### src/rtl/regfile_pkg.sv
// Shared constants and helpers for the register-bank write-port scheduler.
// onehot_dec masks r0 so the hardwired register can never be enabled or marked busy.
package regfile_pkg;

    localparam int DW   = 32;
    localparam int AW   = 5;
    localparam int NREG = 1 << AW;
    localparam int NREQ = 2;
    localparam int PW   = (NREQ > 1) ? $clog2(NREQ) : 1;

    function automatic logic [NREG-1:0] onehot_dec(input logic [AW-1:0] addr);
        logic [NREG-1:0] oh;
        oh       = '0;
        oh[addr] = 1'b1;
        oh[0]    = 1'b0;
        return oh;
    endfunction

    // First requester at or after ptr, wrapping; a zero ptr gives lowest-index priority.
    function automatic logic [NREQ-1:0] pick_rr(input logic [NREQ-1:0] req,
                                                input logic [PW-1:0]   ptr);
        logic [NREQ-1:0] g;
        logic            found;
        int              idx;
        g     = '0;
        found = 1'b0;
        for (int k = 0; k < NREQ; k++) begin
            idx = (int'(ptr) + k) % NREQ;
            if (!found && req[idx]) begin
                g[idx] = 1'b1;
                found  = 1'b1;
            end
        end
        return g;
    endfunction

endpackage

### src/rtl/rr_arbiter.sv
// Writeback requester arbiter: round-robin when REGWB_ROUND_ROBIN_EN is defined, else fixed priority.
// Latency: grant is combinational from Req and pointer; pointer advances at the edge after a grant.
// Backpressure: ungranted requesters simply hold Req; grant is forced low while Rst is high.
module rr_arbiter
    import regfile_pkg::*;
(
    input  logic            Clk,
    input  logic            Rst,
    input  logic [NREQ-1:0] Req,
    output logic [NREQ-1:0] Gnt
);

`ifdef REGWB_ROUND_ROBIN_EN
    logic [PW-1:0] ptr;
    logic [PW-1:0] ptr_nxt;

    always_comb begin
        Gnt     = Rst ? '0 : pick_rr(Req, ptr);
        ptr_nxt = ptr;
        for (int i = 0; i < NREQ; i++) begin
            if (Gnt[i]) begin
                ptr_nxt = (i == NREQ - 1) ? '0 : PW'(i + 1);
            end
        end
    end

    always_ff @(posedge Clk) begin
        if (Rst) begin
            ptr <= '0;
        end else begin
            ptr <= ptr_nxt;
        end
    end
`else
    // Fixed priority is purely combinational, so the clock has no load here.
    logic unused_clk;
    assign unused_clk = Clk;

    always_comb begin
        Gnt = Rst ? '0 : pick_rr(Req, '0);
    end
`endif

endmodule

### src/rtl/regfile_wb_arbiter.sv
// Shares the register bank write port among NREQ writeback requesters and tracks busy registers.
// Latency: grant in cycle t drives D/En during t+1; policy set by REGWB_ROUND_ROBIN_EN.
// Backpressure: one grant per cycle, requesters hold until granted; r0 writes consume a slot with En=0.
module regfile_wb_arbiter #(
    parameter int NREQ = regfile_pkg::NREQ,
    parameter int DW   = regfile_pkg::DW,
    parameter int AW   = regfile_pkg::AW,
    parameter int NREG = regfile_pkg::NREG
) (
    input  logic                 Clk,
    input  logic                 Rst,
    input  logic [NREQ-1:0]      Req,
    input  logic [NREQ*AW-1:0]   ReqAddr,
    input  logic [NREQ*DW-1:0]   ReqData,
    output logic [NREQ-1:0]      Gnt,
    input  logic                 Resv,
    input  logic [AW-1:0]        ResvAddr,
    output logic [NREG-1:0]      Busy,
    output logic [DW-1:0]        D,
    output logic [NREG-1:0]      En
);
    import regfile_pkg::*;

    logic [NREQ-1:0] gnt;
    logic            any_gnt;
    logic [AW-1:0]   sel_addr;
    logic [DW-1:0]   sel_data;
    logic [NREG-1:0] busy_set;

    rr_arbiter u_arb (
        .Clk (Clk),
        .Rst (Rst),
        .Req (Req),
        .Gnt (gnt)
    );

    assign Gnt = gnt;

    always_comb begin
        any_gnt  = 1'b0;
        sel_addr = '0;
        sel_data = '0;
        for (int i = 0; i < NREQ; i++) begin
            if (gnt[i]) begin
                any_gnt  = 1'b1;
                sel_addr = ReqAddr[i*AW +: AW];
                sel_data = ReqData[i*DW +: DW];
            end
        end
    end

    always_ff @(posedge Clk) begin
        if (Rst) begin
            D  <= '0;
            En <= '0;
        end else begin
            En <= any_gnt ? onehot_dec(sel_addr) : '0;
            if (any_gnt) begin
                D <= sel_data;
            end
        end
    end

    // A new reservation landing on the register being written keeps it busy.
    assign busy_set = Resv ? onehot_dec(ResvAddr) : '0;

    always_ff @(posedge Clk) begin
        if (Rst) begin
            Busy <= '0;
        end else begin
            Busy <= (Busy & ~En) | busy_set;
        end
    end

endmodule

### config.mk
export PLATFORM = asap7
export DESIGN_NAME = regfile_wb_arbiter
export DESIGN_NICKNAME = d
export VERILOG_FILES = /design/src/rtl/regfile_pkg.sv /design/src/rtl/rr_arbiter.sv /design/src/rtl/regfile_wb_arbiter.sv
export SDC_FILE = /design/constraint.sdc
export NUM_CORES = 1
export LEC_CHECK = 0
export ABC_AREA = 0
export BUFFER_PORTS_ARGS = -buffer_cell BUFx3_ASAP7_75t_R
export CAP_MARGIN = 5
export CORE_UTILIZATION = 51
export CORNER = BC
export DETAILED_ROUTE_END_ITERATION = 8
export GPL_TIMING_DRIVEN = 0
export PLACE_DENSITY = 0.82
export SETUP_SLACK_MARGIN = 40.0
export SLEW_MARGIN = 20
export SYNTH_ARGS = -nofsm -noshare
export SYNTH_HDL_FRONTEND = slang
export SYNTH_SLANG_ARGS = --single-unit
### constraint.sdc
# times in ps, capacitances in fF
create_clock -name Clk -period 170 [get_ports Clk]
set_clock_uncertainty 10 [all_clocks]
set_input_delay 8.5 -clock Clk [delete_from_list [all_inputs] [get_ports Clk]]
set_output_delay 8.5 -clock Clk [all_outputs]
set_load 1 [all_outputs]
== Yosys cells after proc, flatten, opt, wreduce, memory -nomap -nowiden ==
Index checks and enable logic that the tools add are counted.
Storage, ports and cells
  bits in registers: 96
  bits in latches: 0
  memory bits (writable): 0
  memory bits (read-only): 0
  input bits: 84
  logic and storage cells: 31
  memories: 0
Cells by class
  $add $sub $neg: 0
  $mul: 0
  divide/modulo/power cells: 0
  order comparisons: 4
  eq/ne operators: 0
  shift-type cells: 0
  mux-type cells: 14
  bitwise logic cells: 4
  reductions and logical operators: 5
Operators by type and width (number)
  two-way mux 32 bit: 3
  bitwise AND 32 bit: 1
  inverter 32 bit: 1
  bitwise OR 32 bit: 1
  less-than comparator 5 x 6 -> 1 bit (second input constant): 2
  demux 1 bit (select 5 bit): 2
  >= comparator 5 x 1 -> 1 bit (second input constant): 2
  two-way mux 5 bit: 2
  two-way mux 1 bit: 6
  logical AND 1 bit: 3
  two-way mux 2 bit: 1
  OR reduction 2 bit: 1
  logical NOT 1 bit: 1
  inverter 1 bit: 1

== Depth between registers and ports, before layout ==
Gate-level depths: netlist of run 1.
  depth after elaboration: 11
  mapped depth: 6
  mapped depth without buffers: 4

== Hierarchy ==
From an unflattened synthesis of run 1, not the netlist that was laid out.
Second synthesis, totals
  cells, all modules: 507
  area, all modules: 62.475 um^2
Modules (own cells, without submodules)
  regfile_wb_arbiter: times used 1, cells an instance 503, area an instance 62.184 um^2
  rr_arbiter: times used 1, cells an instance 4, area an instance 0.292 um^2

== Worst setup path before layout of run 1 ==
No wires, ideal clock.
  kind: in2reg
  from: input Req[0]
  to: register En[24]
  library setup time: 15.4 ps
  arrival: 115.1 ps
  setup slack: 29.5 ps
  cell stages on the path: 6
  cell sequence: BUFx6f -> BUFx6f -> NAND2x2 -> OA21x2 -> AND3x4 -> AND4x2
Between the ends
  longest elaborated chain between the ends: 10
RTL lines
  start, declared: RTL line regfile_wb_arbiter.sv:12  | input logic [NREQ-1:0] Req,
  two-way mux 1 bit (*): RTL line regfile_pkg.sv:29  | if (!found && req[idx]) begin
  logical NOT 1 bit: RTL line regfile_pkg.sv:29
  logical AND 1 bit: RTL line regfile_pkg.sv:29
  two-way mux 1 bit: RTL line regfile_pkg.sv:29
  two-way mux 2 bit (*): RTL line rr_arbiter.sv:40  | Gnt = Rst ? '0 : pick_rr(Req, '0);
  two-way mux 5 bit: RTL line regfile_wb_arbiter.sv:44  | if (gnt[i]) begin
  less-than comparator 5 x 6 -> 1 bit (implied by the code) / >= comparator 5 x 1 -> 1 bit (equally long branches): RTL line regfile_pkg.sv:14  | oh[addr] = 1'b1;
  logical AND 1 bit (implied by the code): RTL line regfile_pkg.sv:14
  two-way mux 1 bit (implied by the code): RTL line regfile_pkg.sv:14
  demux 1 bit (select 5 bit): RTL line regfile_pkg.sv:14
  end signal, assigned: RTL line regfile_wb_arbiter.sv:57  | En <= any_gnt ? onehot_dec(sel_addr) : '0;
  end, declared: RTL line regfile_wb_arbiter.sv:20  | output logic [NREG-1:0] En
Mark *: on every way between the ends. The rest lies on a longest branch, timed or not.
A chain may end at the register's enable or synchronous reset.

== Final worst setup path of run 1 ==
  from: register D[18]
  to: output D[18]
RTL lines
  start, declared: RTL line regfile_wb_arbiter.sv:19  | output logic [DW-1:0] D,
  start signal, assigned: RTL line regfile_wb_arbiter.sv:59  | D <= sel_data;
No word-level cell between the ends.

==> summary by stage, run 1 <==
Finish
The commonest non-fill, non-tap cell in the layout is BUFx3_ASAP7_75t_R. The layout cell share with drive strength beyond 1 is 63.96%. In the layout the commonest cells are 240 x BUFx3_ASAP7_75t_R, 179 x BUFx2_ASAP7_75t_R, 97 x INVx1_ASAP7_75t_R, 94 x DFFHQNx1_ASAP7_75t_R, 65 x AND2x2_ASAP7_75t_R. The count of non-filler cells in the finished layout is 993. The area added between synthesis and finish is 61.62%. The total inserted antenna cells is 0. The net count of the finished layout is 992.

Routing
The number of detailed-routing iterations run before antenna repair is 4. The number of DRC violations after detailed-routing iteration 0 is 134. After detailed routing, the average wire length per cell comes to 2.138 microns. Once detail routing completed, the nets flagged for antenna violations numbered 0. The count of vias placed by the detailed router is 6444. Summed over all layers, the routed wires come to 2.123 mm.

The DRC violation count after routing is 0. The routed via count divided by cell count is between 6 and 7.

Global routing
The via count of the first global-routing pass is 6159. Entering global routing, the biggest net connects 17 pins. The final global-route overflow total is 0. For this run, the total global-route usage over all layers was measured as 14.36%. The wire length of the first global-routing pass is 3.042 mm.

Logic synthesis
Summing the areas of all xor and xnor instances in the mapped netlist gives 0% of the synthesized area. Among all flip-flop cells after synthesis, the most frequent one is DFFHQNx1_ASAP7_75t_R. The main combinational cell family by area after synthesis is simple AND/OR/NAND/NOR gates. The total of warnings raised by yosys is 1. The synthesized netlist devotes 29.14% of its cell area to simple gates.

The mean instance size in the synthesized netlist is 0.1239 sq um. The synthesized netlist occupies a cell area of 61.69 sq um. The distinct cell type count after synthesis is 29. For this run, asynchronously set or reset flops after synthesis account for 0%. The adder and majority gate portion of the synthesized area is 0%. The share of the Yosys chip area taken by registers is 44.43%.

The synthesized netlist devotes 14.46% of its cell area to compound gates. The synthesized design contains 94 register bits. The number of instances in the synthesized netlist is 498.

Timing
After layout, the worst path uses around four fifths of the clock period. Adding up every negative setup slack in the final design gives 0 ps. For the pin with the worst max-slew slack, the measured transition is 40.75 ps.

The final critical-path required period is 138.8 ps. The maximum frequency from static timing analysis is 7207 MHz. Setup violations remaining at the end of the flow were counted as 0.

The max-slew violation count is 0. The normalized max-slew margin is 87.27%. The final hold violation count is 0. Setup repair after global routing could not meet its margin everywhere.

Setup path
The kind of start point of the critical path is a flip-flop. In this run the critical register-to-register path is launched from D[31]$_SDFFE_PP0P_. The type of the worst setup path is flip-flop to output pin. For flop-to-flop paths, the worst setup slack is 35 ps.

Along the worst path, the maximum fanout reaches 2. In this run the critical register-to-register path is captured at D[31]$_SDFFE_PP0P_. The data required time at the worst endpoint is 152 ps. The worst setup path is captured at an output pin. The launching element of the worst setup path is D[18]$_SDFFE_PP0P_. The worst endpoint data arrival time is 120 ps.

The number of cells on the worst reg-to-reg path is 5. The most critical setup path has its endpoint at D[18].

Floorplanning
about 180 I/O pins were placed. The die span in y is between 10 and 15 microns. The number of core rows is 40. The core area is 118.4 sq um. From left edge to right edge, the die measures 13.00 microns. Once the floorplan was initialized, standard cells occupied approximately 52% of the core.

The floorplan step defined a die boundary enclosing between 150 and 200 sq um.

Clock tree
The buffer type at the clock tree root is BUFx4_ASAP7_75t_R. The largest buffer count on any clock path is 2. CTS built an H-tree with a depth of 3. After clock tree synthesis, the clock-pin slew on the worst setup and hold paths is 24 ps. Clock tree synthesis found a total of 94 sinks. The latest clock arrival within the worst-skew pair is 49 ps. In this run, CTS created clock tree buffers numbering 9.

TritonCTS built the clock tree.

Run status
The flow ran to the end, and the final reports show no timing, DRC or antenna violations.

Min path
In this run the worst hold path is classified as primary input to flip-flop.

Pwr
In this run the power density over the cells is 19030 nW/um^2. VDD sags by at most 11440 uV. In this run the static leakage power is 69.36 nW. Power comes to 1.897 mW.

Placement
The post-placement cell count is about 750. The global placer's final weighted congestion is 0.5920. Detailed placement ended at an HPWL of 1.184 mm. The number of I/O port buffers is 175.

Flow run
Max-cap violations in this run came to 0.
## repair_timing
action | 4_1_cts | 5_1_grt
cloned | 0 | 0
pin swaps | 0 | 0
setup buffers | 39 | 23
endpoints found under the setup margin | 64 | 112
endpoints found under the hold margin | 94 | 0
resized for setup | 6 | 3
hold buffers | 161 | 0
## power by group
part / total, mW / internal (mW) / leakage, nW / switching [mW]
combinational: 0.455 / 0.272 / 52.4 / 0.183
sequential: 0.874 / 0.856 / 15.3 / 0.0172
clock: 0.568 / 0.254 / 1.66 / 0.315
total: 1.90 / 1.38 / 69.4 / 0.515
## cell families (layout without fill, tap and decap cells)
group / Yosys count / after routing
other: 1 / 2
buffers and inverters: 135 / 549
AO/OA/AOI/OAI: 72 / 72
AND/OR/NAND/NOR: 196 / 196
flip-flops: 94 / 94
## per-stage QoR
step	hold WS, ps	worst slack, ps	area [sq um]	util, %
after floorplan	8.976	35.09	62.66	-
after global placement	10.04	28.53	80.31	67.83
after detailed placement	10.30	28.17	80.31	67.83
after CTS	0.7358	35.28	97.55	82.40
after global routing	1.050	27.53	99.70	84.21
final	0.5213	31.24	99.70	84.21
## how the worst min path moves through the flow
| stage | cells after the start | end | start |
|---|---|---|---|
| global placement | 2 | Busy[2]$_SDFF_PP0_ | Rst |
| finish | 5 | D[28]$_SDFFE_PP0P_ | ReqData[28] |
| detailed placement | 2 | Busy[1]$_SDFF_PP0_ | Rst |
| CTS | 5 | En[11]$_SDFF_PP0_ | Req[1] |
| global route | 5 | D[28]$_SDFFE_PP0P_ | ReqData[28] |
| floorplan | 2 | Busy[1]$_SDFF_PP0_ | Rst |
## synthesized netlist by cell type, types with 2 or more instances
cell type             instances  area share [%]
AND4x1_ASAP7_75t_R            7             1.2
OAI21x1_ASAP7_75t_R           2            0.38
BUFx2_ASAP7_75t_R            20             2.4
NOR2x1_ASAP7_75t_R           37             5.2
OAI22x1_ASAP7_75t_R           9             2.1
AND4x2_ASAP7_75t_R           16             3.0
OA21x2_ASAP7_75t_R            4            0.66
BUFx3_ASAP7_75t_R             5            0.71
OR3x1_ASAP7_75t_R            39             5.5
AND3x2_ASAP7_75t_R            2            0.33
DFFHQNx1_ASAP7_75t_R         94              44
OA22x2_ASAP7_75t_R            2            0.47
OR2x2_ASAP7_75t_R             2            0.28
BUFx6f_ASAP7_75t_R            5             1.2
AND2x2_ASAP7_75t_R           65             9.2
AND3x1_ASAP7_75t_R           18             2.6
INVx1_ASAP7_75t_R           103             7.3
AO22x1_ASAP7_75t_R           20             4.3
OA211x2_ASAP7_75t_R          32             6.1
NAND2x1_ASAP7_75t_R           7            0.99
## routing by layer
metal  global-route usage (%)  wire length [microns]  vias up
M1                          -                      -     2422
M5                      6.031                    139        4
M2                      25.95                    605     3265
M3                      31.68                   1086      616
M6                          0                      3        0
M4                      6.198                    287      137
M7                          0                      0        -
## worst max-delay path, cell delays in order (launching register included)
cell and delay [ps]:
DFFHQNx1_ASAP7_75t_R 44, INVx1_ASAP7_75t_R 11, BUFx3_ASAP7_75t_R 14
## flip-flops by register name (all words and copies together) (netlist names)
register / flops
Busy: 31
En: 31
D: 32
## final cells by class
cell class | instances | area (sq um)
clock buffers | 12 | 1.589
fillers | 441 | 18.69
flip-flops and latches | 94 | 27.41
well taps | 80 | 2.333
inverters | 104 | 4.695
tie cells | 2 | 0.08748
clock inverters | 4 | 0.4228
multi-input cells | 268 | 27.28
plain buffers | 31 | 3.397
repair buffers | 398 | 32.48
No activity file was read; power rests on OpenSTA's default activity.
==> run 2, diff against run 1 <==
- clock period: 170 -> 140 ps (I/O delays scaled with it)
==> run 2 against run 1 <==
  * The flow now finishes with violations (setup timing)
  * Cell count is 2.6% higher
  * Largest cell class unchanged
  * Critical path type unchanged
  * Sequential share of layout area is 1.4 points lower
  * Total power is 22% higher
  * First-iteration DRC count is 18% higher
  * Core utilization is 4.4 points higher
  * Worst hold slack better by 0.83 ps
==> summary by stage, run 2 (same netlist as run 1, synthesis figures left out) <==
Setup path
The data required time at the worst endpoint is roughly 120 ps. The launching element of the worst setup path is D[8]$_SDFFE_PP0P_. The type of the worst setup path is flip-flop to output pin. The signal on the critical path passes through INVx1 -> BUFx3. The worst setup path is captured at an output pin. The number of cells on the worst reg-to-reg path is 5.

The worst endpoint data arrival time is around 130 ps. Along the worst path, the maximum fanout reaches 2. The worst stage delay on the critical path is 48 ps. The kind of start point of the critical path is a flip-flop. The cell with the largest stage delay on the worst path is DFFHQNx1_ASAP7_75t_R. The capture point of the critical path is D[8]. The worst register-to-register path ends at D[9]$_SDFFE_PP0P_. The startpoint identified for the worst register-to-register timing path is D[9]$_SDFFE_PP0P_. Setup slack on the worst reg-to-reg path comes out at 8 ps.

Finish
The register containing the most flip-flops in the final layout is D. After filler insertion, the fill cell instance count of the layout stands at 371. The post-route netlist has 68.69% of its cells at a drive strength greater than 1. Leaving out fill and tap cells, the most frequent cells in the layout are 246 x BUFx3_ASAP7_75t_R, 186 x BUFx2_ASAP7_75t_R, 96 x INVx1_ASAP7_75t_R, 94 x DFFHQNx1_ASAP7_75t_R, 64 x AND2x2_ASAP7_75t_R. The finished cells cover approximately 100 sq um. 0 antenna diodes ended up in the layout. The post-layout net count is slightly above 1k. The area growth from synthesis to layout is 70.01%. The commonest non-fill, non-tap cell in the layout is BUFx3_ASAP7_75t_R. The number of flip-flops in the largest register is 32. The largest registers in the layout are D x32, Busy x31, En x31. The utilization after layout is roughly nine tenths.

The finished layout holds 1019 standard cells, fillers aside.

Timing
Setup violations remaining at the end of the flow were counted as 2. Setup repair after global routing could not meet its margin everywhere. Subtracting the final worst setup slack from the clock period gives 142.5 ps. The normalized max-slew margin is between 80% and 90%.

The pin slew with the least headroom to its limit is 33.33 ps. In the post-route analysis, the smallest setup slack over all paths is -2.541 ps. The final hold violation count is 0. Dividing the final minimum period by the clock period gives 101.8%. Timing would allow up to ~7000 MHz.

The setup TNS is -3.594 ps. The max-slew violation count is 0. The worst-case hold slack is 1.354 ps.

Run status
The final reports fail on setup timing. The run finished, with violations left.

Clock tree
The TritonCTS clock tree is built. In this run the number of H-tree levels came out at 3. After clock tree synthesis, the clock-pin slew on the worst setup and hold paths is 23 ps. The later pin in the worst-skew pair is clocked with a latency of 49 ps. Buffers inserted during clock tree synthesis total 9.

The buffer type at the clock tree root is BUFx4_ASAP7_75t_R. The clock drives 94 sinks. No sink is reached through more buffers than the 2 on the longest clock path.

Pwr
In this run the static leakage power is 73.54 nW. In this run the power density over the cells is 22050 nW/um^2. The total power draw is 2.313 mW. VDD sags by at most approximately 13000 uV.

Floorplanning
182 I/O pins were placed. The starting density of the core is 52.11%. The floorplan step defined a die boundary enclosing 168.9 sq um. The initialized floorplan defines 40 standard-cell rows. Measured along the y axis, the die boundary spans 13.00 microns. The die outline width is 13.00 microns. The core region is roughly 120 sq um.

Routing
The remaining antenna violation count is 0. The average routed wire per standard cell is around 2.3 microns. Wire segments on M3 add up to 1.214 mm in the final route.

The routed via count divided by cell count is 6.648. Wire segments on M4 add up to 315 microns in the final route. The final layout contains routed wiring with a total length of 2.362 mm. The sum of routed wire segments on M2 is 667 microns.

The DRC violation count after routing is 0. The highest layer used for signal routing is M7. The first detailed-routing pass ran for 4 iterations. The number of DRC violations after detailed-routing iteration 0 is ~160.

Detailed routing inserted a total of 6774 vias.

Placement
The worst slack at placement is -1.014 ps. The congestion estimate from routability-driven global placement came to between 0.5 and 0.6. Summing all placed instances gives a cell area of 82.97 sq um. During placement, the flow inserted port buffers numbering roughly 180. Once detailed placement completed, the half-perimeter wirelength came to roughly 1.2 mm. Once placement completed, the tool counted placed cells totaling 754.

Flow run
Across the run, the number of max-cap violations was 0.

Global routing
The first global-routing pass estimated 3.141 mm of wire. The final global-route overflow total is 0. The via count of the first global-routing pass is around 6.3k. Entering global routing, the biggest net connects 17 pins. Global routing consumed, over all layers together, 14.80% of the routing resources.

Min path
The class of the worst hold path is primary input to flip-flop.
-- run 2: cell count changes in the layout (fill, tap and decap cells not counted), sizes merged --
cell,before,now
BUF,441,466
CKINVDC,0,1
-- run 2: area by class of cell --
cell class / instances / area, sq um / area share (%)
clock buffer: 11 / 1.225 / 1.168
inverter: 104 / 4.709 / 4.490
timing repair buffer: 424 / 35.01 / 33.38
sequential: 94 / 27.41 / 26.14
multi-input combinational: 268 / 29.10 / 27.75
buffer: 31 / 4.287 / 4.087
clock inverter: 5 / 0.7144 / 0.6812
tie: 2 / 0.08748 / 0.08341
tap: 80 / 2.333 / 2.224
-- run 2: metal layers --
metal	vias up	GRT usage, %
M7	-	0
M1	2474	-
M3	679	32.59
M4	164	6.533
M6	2	0
M5	2	6.377
M2	3453	26.58
-- run 2: worst min-delay path by stage --
stage,startpoint,to,slack [ps],depth (start not counted)
floorplan,Rst,Busy[1]$_SDFF_PP0_,7,2
global placement,Rst,Busy[2]$_SDFF_PP0_,9,2
detailed placement,Rst,Busy[1]$_SDFF_PP0_,9,2
CTS,ReqData[57],D[25]$_SDFFE_PP0P_,-4,4
global route,ReqData[39],D[7]$_SDFFE_PP0P_,-0.09,4
finish,ReqData[39],D[7]$_SDFFE_PP0P_,1,4
-- run 2: report_power, final --
part / switching [mW] / leakage, nW / internal [mW]
clock: 0.391 / 1.35 / 0.242
combinational: 0.252 / 56.9 / 0.365
sequential: 0.0227 / 15.3 / 1.04
total: 0.666 / 73.5 / 1.65
-- run 2: what timing repair did --
action                                  in CTS  in global routing
hold buffers                               163                 16
endpoints found under the setup margin     127                168
resized for setup                            5                 16
hold endpoints to repair                    94                 18
pin swaps                                   15                 31
setup buffers                               40                 30
-- run 2: worst max-delay path, delay by kind of cell (launching register included) --
kind     cells  cell delay, ps
buf+inv      2              27
flops        1              48
==> run 3, diff against run 2 <==
- CORE_UTILIZATION: 51 -> 41
- PLACE_DENSITY: 0.82 -> 0.69
==> run 3 against run 2 <==
  * The run now ends clean
  * Cell count up 2.2%
  * Sequential power about the same
  * Core utilization fell by 17 points
  * Register-to-register slack barely moved
  * First-iteration DRC count decreased by 39%
  * Via count is 7.3% lower
  * Clock power is 15% higher
  * Largest cell class unchanged
  * Sequential share of layout area shrank 0.31 points
  * Critical path type unchanged
  * Non-clock buffer count is 12 higher
  * Clock-buffer cell count unchanged
==> summary by stage, run 3 (same netlist as run 1, synthesis figures left out) <==
Floorplanning
182 I/O pins were placed. The starting density of the core is between 40% and 50%. The die covers 203.5 sq um. The core area is 148.3 sq um. The number of core rows is 45.

The die is about 14 microns tall. The die outline width is roughly 14 microns.

Routing
The routed via count divided by cell count is 6.033. Summed over all nets, wire length on M3 after detailed routing comes to a little over 1 mm. The sum of routed wire segments on M2 is 631 microns. The number of DRC violations after detailed-routing iteration 0 is 97.

For this block, the routed nets add up to 1.957 mm of wire. In the routed design, unresolved DRC markers number 0. The detail route stage leaves a number of antenna-violating nets equal to 0. The first detailed-routing pass took 2 iterations.

After detailed routing, the average wire length per cell comes to roughly 1.9 microns. The count of vias placed by the detailed router is between 6k and 7k. The M4 layer wire length in the routed design is 215 microns.

Pwr
The standby leakage power is 73.56 nW. The power density of the placed cells is 22570 nW/um^2. The design draws 2.396 mW. The maximum vdd drop is 10800 uV.

Timing
The final hold violation count was 0. The worst-case hold slack is 3.305 ps. The max-slew violation count is 0. The setup TNS is 0 ps. Headroom to the max-slew limit came out at between 80% and 90%. Setup repair after global routing could not meet its margin everywhere.

The pin slew with the least headroom to its limit is between 30 and 40 ps. The post-route fraction of the period consumed by the critical path is 99.75%. The setup violation total in the final timing report is 0.

The routed design could run at a clock period as short as 139.7 ps. The maximum frequency from static timing analysis is 7161 MHz.

Min path
The worst hold path belongs to the class primary input to flip-flop. The worst hold path begins at Resv.

Run status
The flow ran to the end, and the final reports show no timing, DRC or antenna violations.

Global routing
The first global-routing pass estimated 2.858 mm of wire. The final global-route overflow total is 0. The via count of the first global-routing pass is 5961. The pin count of the biggest net entering global routing is 18. For this run, the total global-route usage over all layers was measured as between 10 and 15%.

Setup path
The critical path goes through INVx1 -> BUFx3. The cell with the largest stage delay on the worst path is DFFHQNx1_ASAP7_75t_R. The worst stage delay on the critical path is 47 ps.

The worst endpoint data arrival time is 123 ps. The most critical setup path has its startpoint at D[23]$_SDFFE_PP0P_. STA classifies the critical path endpoint as an output pin. The largest fanout of any net on the critical path is 2. The critical path in this run is classified as flip-flop to output pin.

The kind of start point of the critical path is a flip-flop. In this run the critical register-to-register path is launched from D[21]$_SDFFE_PP0P_. The critical path contains buffers and inverters numbering 2 combined.

The data required time at the worst endpoint is 123 ps. The category of cells accounting for the largest share of critical-path delay is flip-flops.

Finish
The repair_antennas step left the layout with diodes totalling 0. Compared with the post-synthesis result, the final layout area differs by 72.04%. The largest registers in the layout are D x32, Busy x31, En x31. The layout cell share with drive strength beyond 1 is 68.77%. Counting flops per register, the top entry is D.

The library cell used most frequently in the layout, excluding fill and tap cells, is BUFx3_ASAP7_75t_R. The post-layout net count is 1030. The filler cell count in the final layout is between 600 and 700. The number of flip-flops in the largest register is 32. The top cell types in the final layout, fill and taps aside, are 239 x BUFx3_ASAP7_75t_R, 208 x BUFx2_ASAP7_75t_R, 96 x INVx1_ASAP7_75t_R, 94 x DFFHQNx1_ASAP7_75t_R, 64 x AND2x2_ASAP7_75t_R.

Placement
The congestion estimate from routability-driven global placement came to roughly 0.57. The wire-length estimate of the detail-placed layout is 1.236 mm. During placement, the flow inserted port buffers numbering 175.

Clock tree
The H-tree was split into 3 levels. The largest buffer count on any clock path is 2. The clock transition at the registers of the reported paths is 23 ps.

TritonCTS built the clock tree. The latest clock arrival within the worst-skew pair is 50 ps. The root buffer cell chosen for the clock tree is BUFx4_ASAP7_75t_R. The number of buffers added by the clock tree synthesis step is 9. For this design, the sink count on the clock tree is 94.

Flow run
Max-cap violations in this run came to 0.
run 3: changes by cell type in the layout (fill, tap and decap cells not counted), sizes merged:
cell / delta
BUF: +12
run 3: power by group:
| group | internal, mW | switching [mW] | total, mW |
|---|---|---|---|
| combinational | 0.371 | 0.237 | 0.608 |
| clock | 0.331 | 0.397 | 0.729 |
| sequential | 1.04 | 0.0192 | 1.06 |
| total | 1.74 | 0.654 | 2.40 |
run 3: through the flow:
stage	utilization, %	std cells	setup WS (ps)	instance area [sq um]
finish	71.57	1041	0.3475	106.1
CTS	68.37	986	0.08964	101.4
global placement	56.16	764	-0.9707	83.27
detailed placement	56.16	764	-0.8920	83.27
global route	71.57	1041	-4.475	106.1
floorplan	-	499	6.586	65.33
run 3: path summary, 6_finish.rpt:
check / slack, ps / cells after the start / end
min: 3 / 5 / Busy[13]$_SDFF_PP0_
max reg2reg: 9 / 5 / D[21]$_SDFFE_PP0P_
max: 0.3 / 2 / D[23]
min reg2reg: 36 / 2 / Busy[1]$_SDFF_PP0_
run 3: worst reg2reg max path, stage delays in order, from the launching register on:
cell	delay, ps
DFFHQNx1_ASAP7_75t_R	42
BUFx3_ASAP7_75t_R	16
BUFx6f_ASAP7_75t_R	12
NOR2x2_ASAP7_75t_R	6
OR3x1_ASAP7_75t_R	20
OA211x2_ASAP7_75t_R	27
run 3: layout make-up:
| class | count | area (sq um) | area share (%) |
|---|---|---|---|
| clock inverters | 5 | 0.7727 | 0.7281 |
| flip-flops and latches | 94 | 27.41 | 25.83 |
| multi-input cells | 268 | 29.16 | 27.48 |
| repair buffers | 436 | 35.50 | 33.45 |
| inverters | 104 | 4.709 | 4.437 |
| plain buffers | 31 | 4.272 | 4.025 |
| clock buffers | 11 | 1.589 | 1.497 |
| well taps | 90 | 2.624 | 2.473 |
| tie cells | 2 | 0.08748 | 0.08243 |
run 3: routing by layer:
metal,vias to the layer above,GRT usage [%],part of all wire (%)
M1,2498,-,-
M2,3238,19.44,32
M3,427,23.34,52
M4,117,5.717,11
M5,0,4.942,5.0
M6,0,0,0
M7,-,0,0
run 3: repair_timing:
action / CTS / global route
setup endpoints to repair: 127 / 166
hold endpoints to repair: 94 / 51
hold buffers: 165 / 36
setup buffers: 41 / 19
gates resized for setup: 5 / 10
pin swaps: 10 / 27
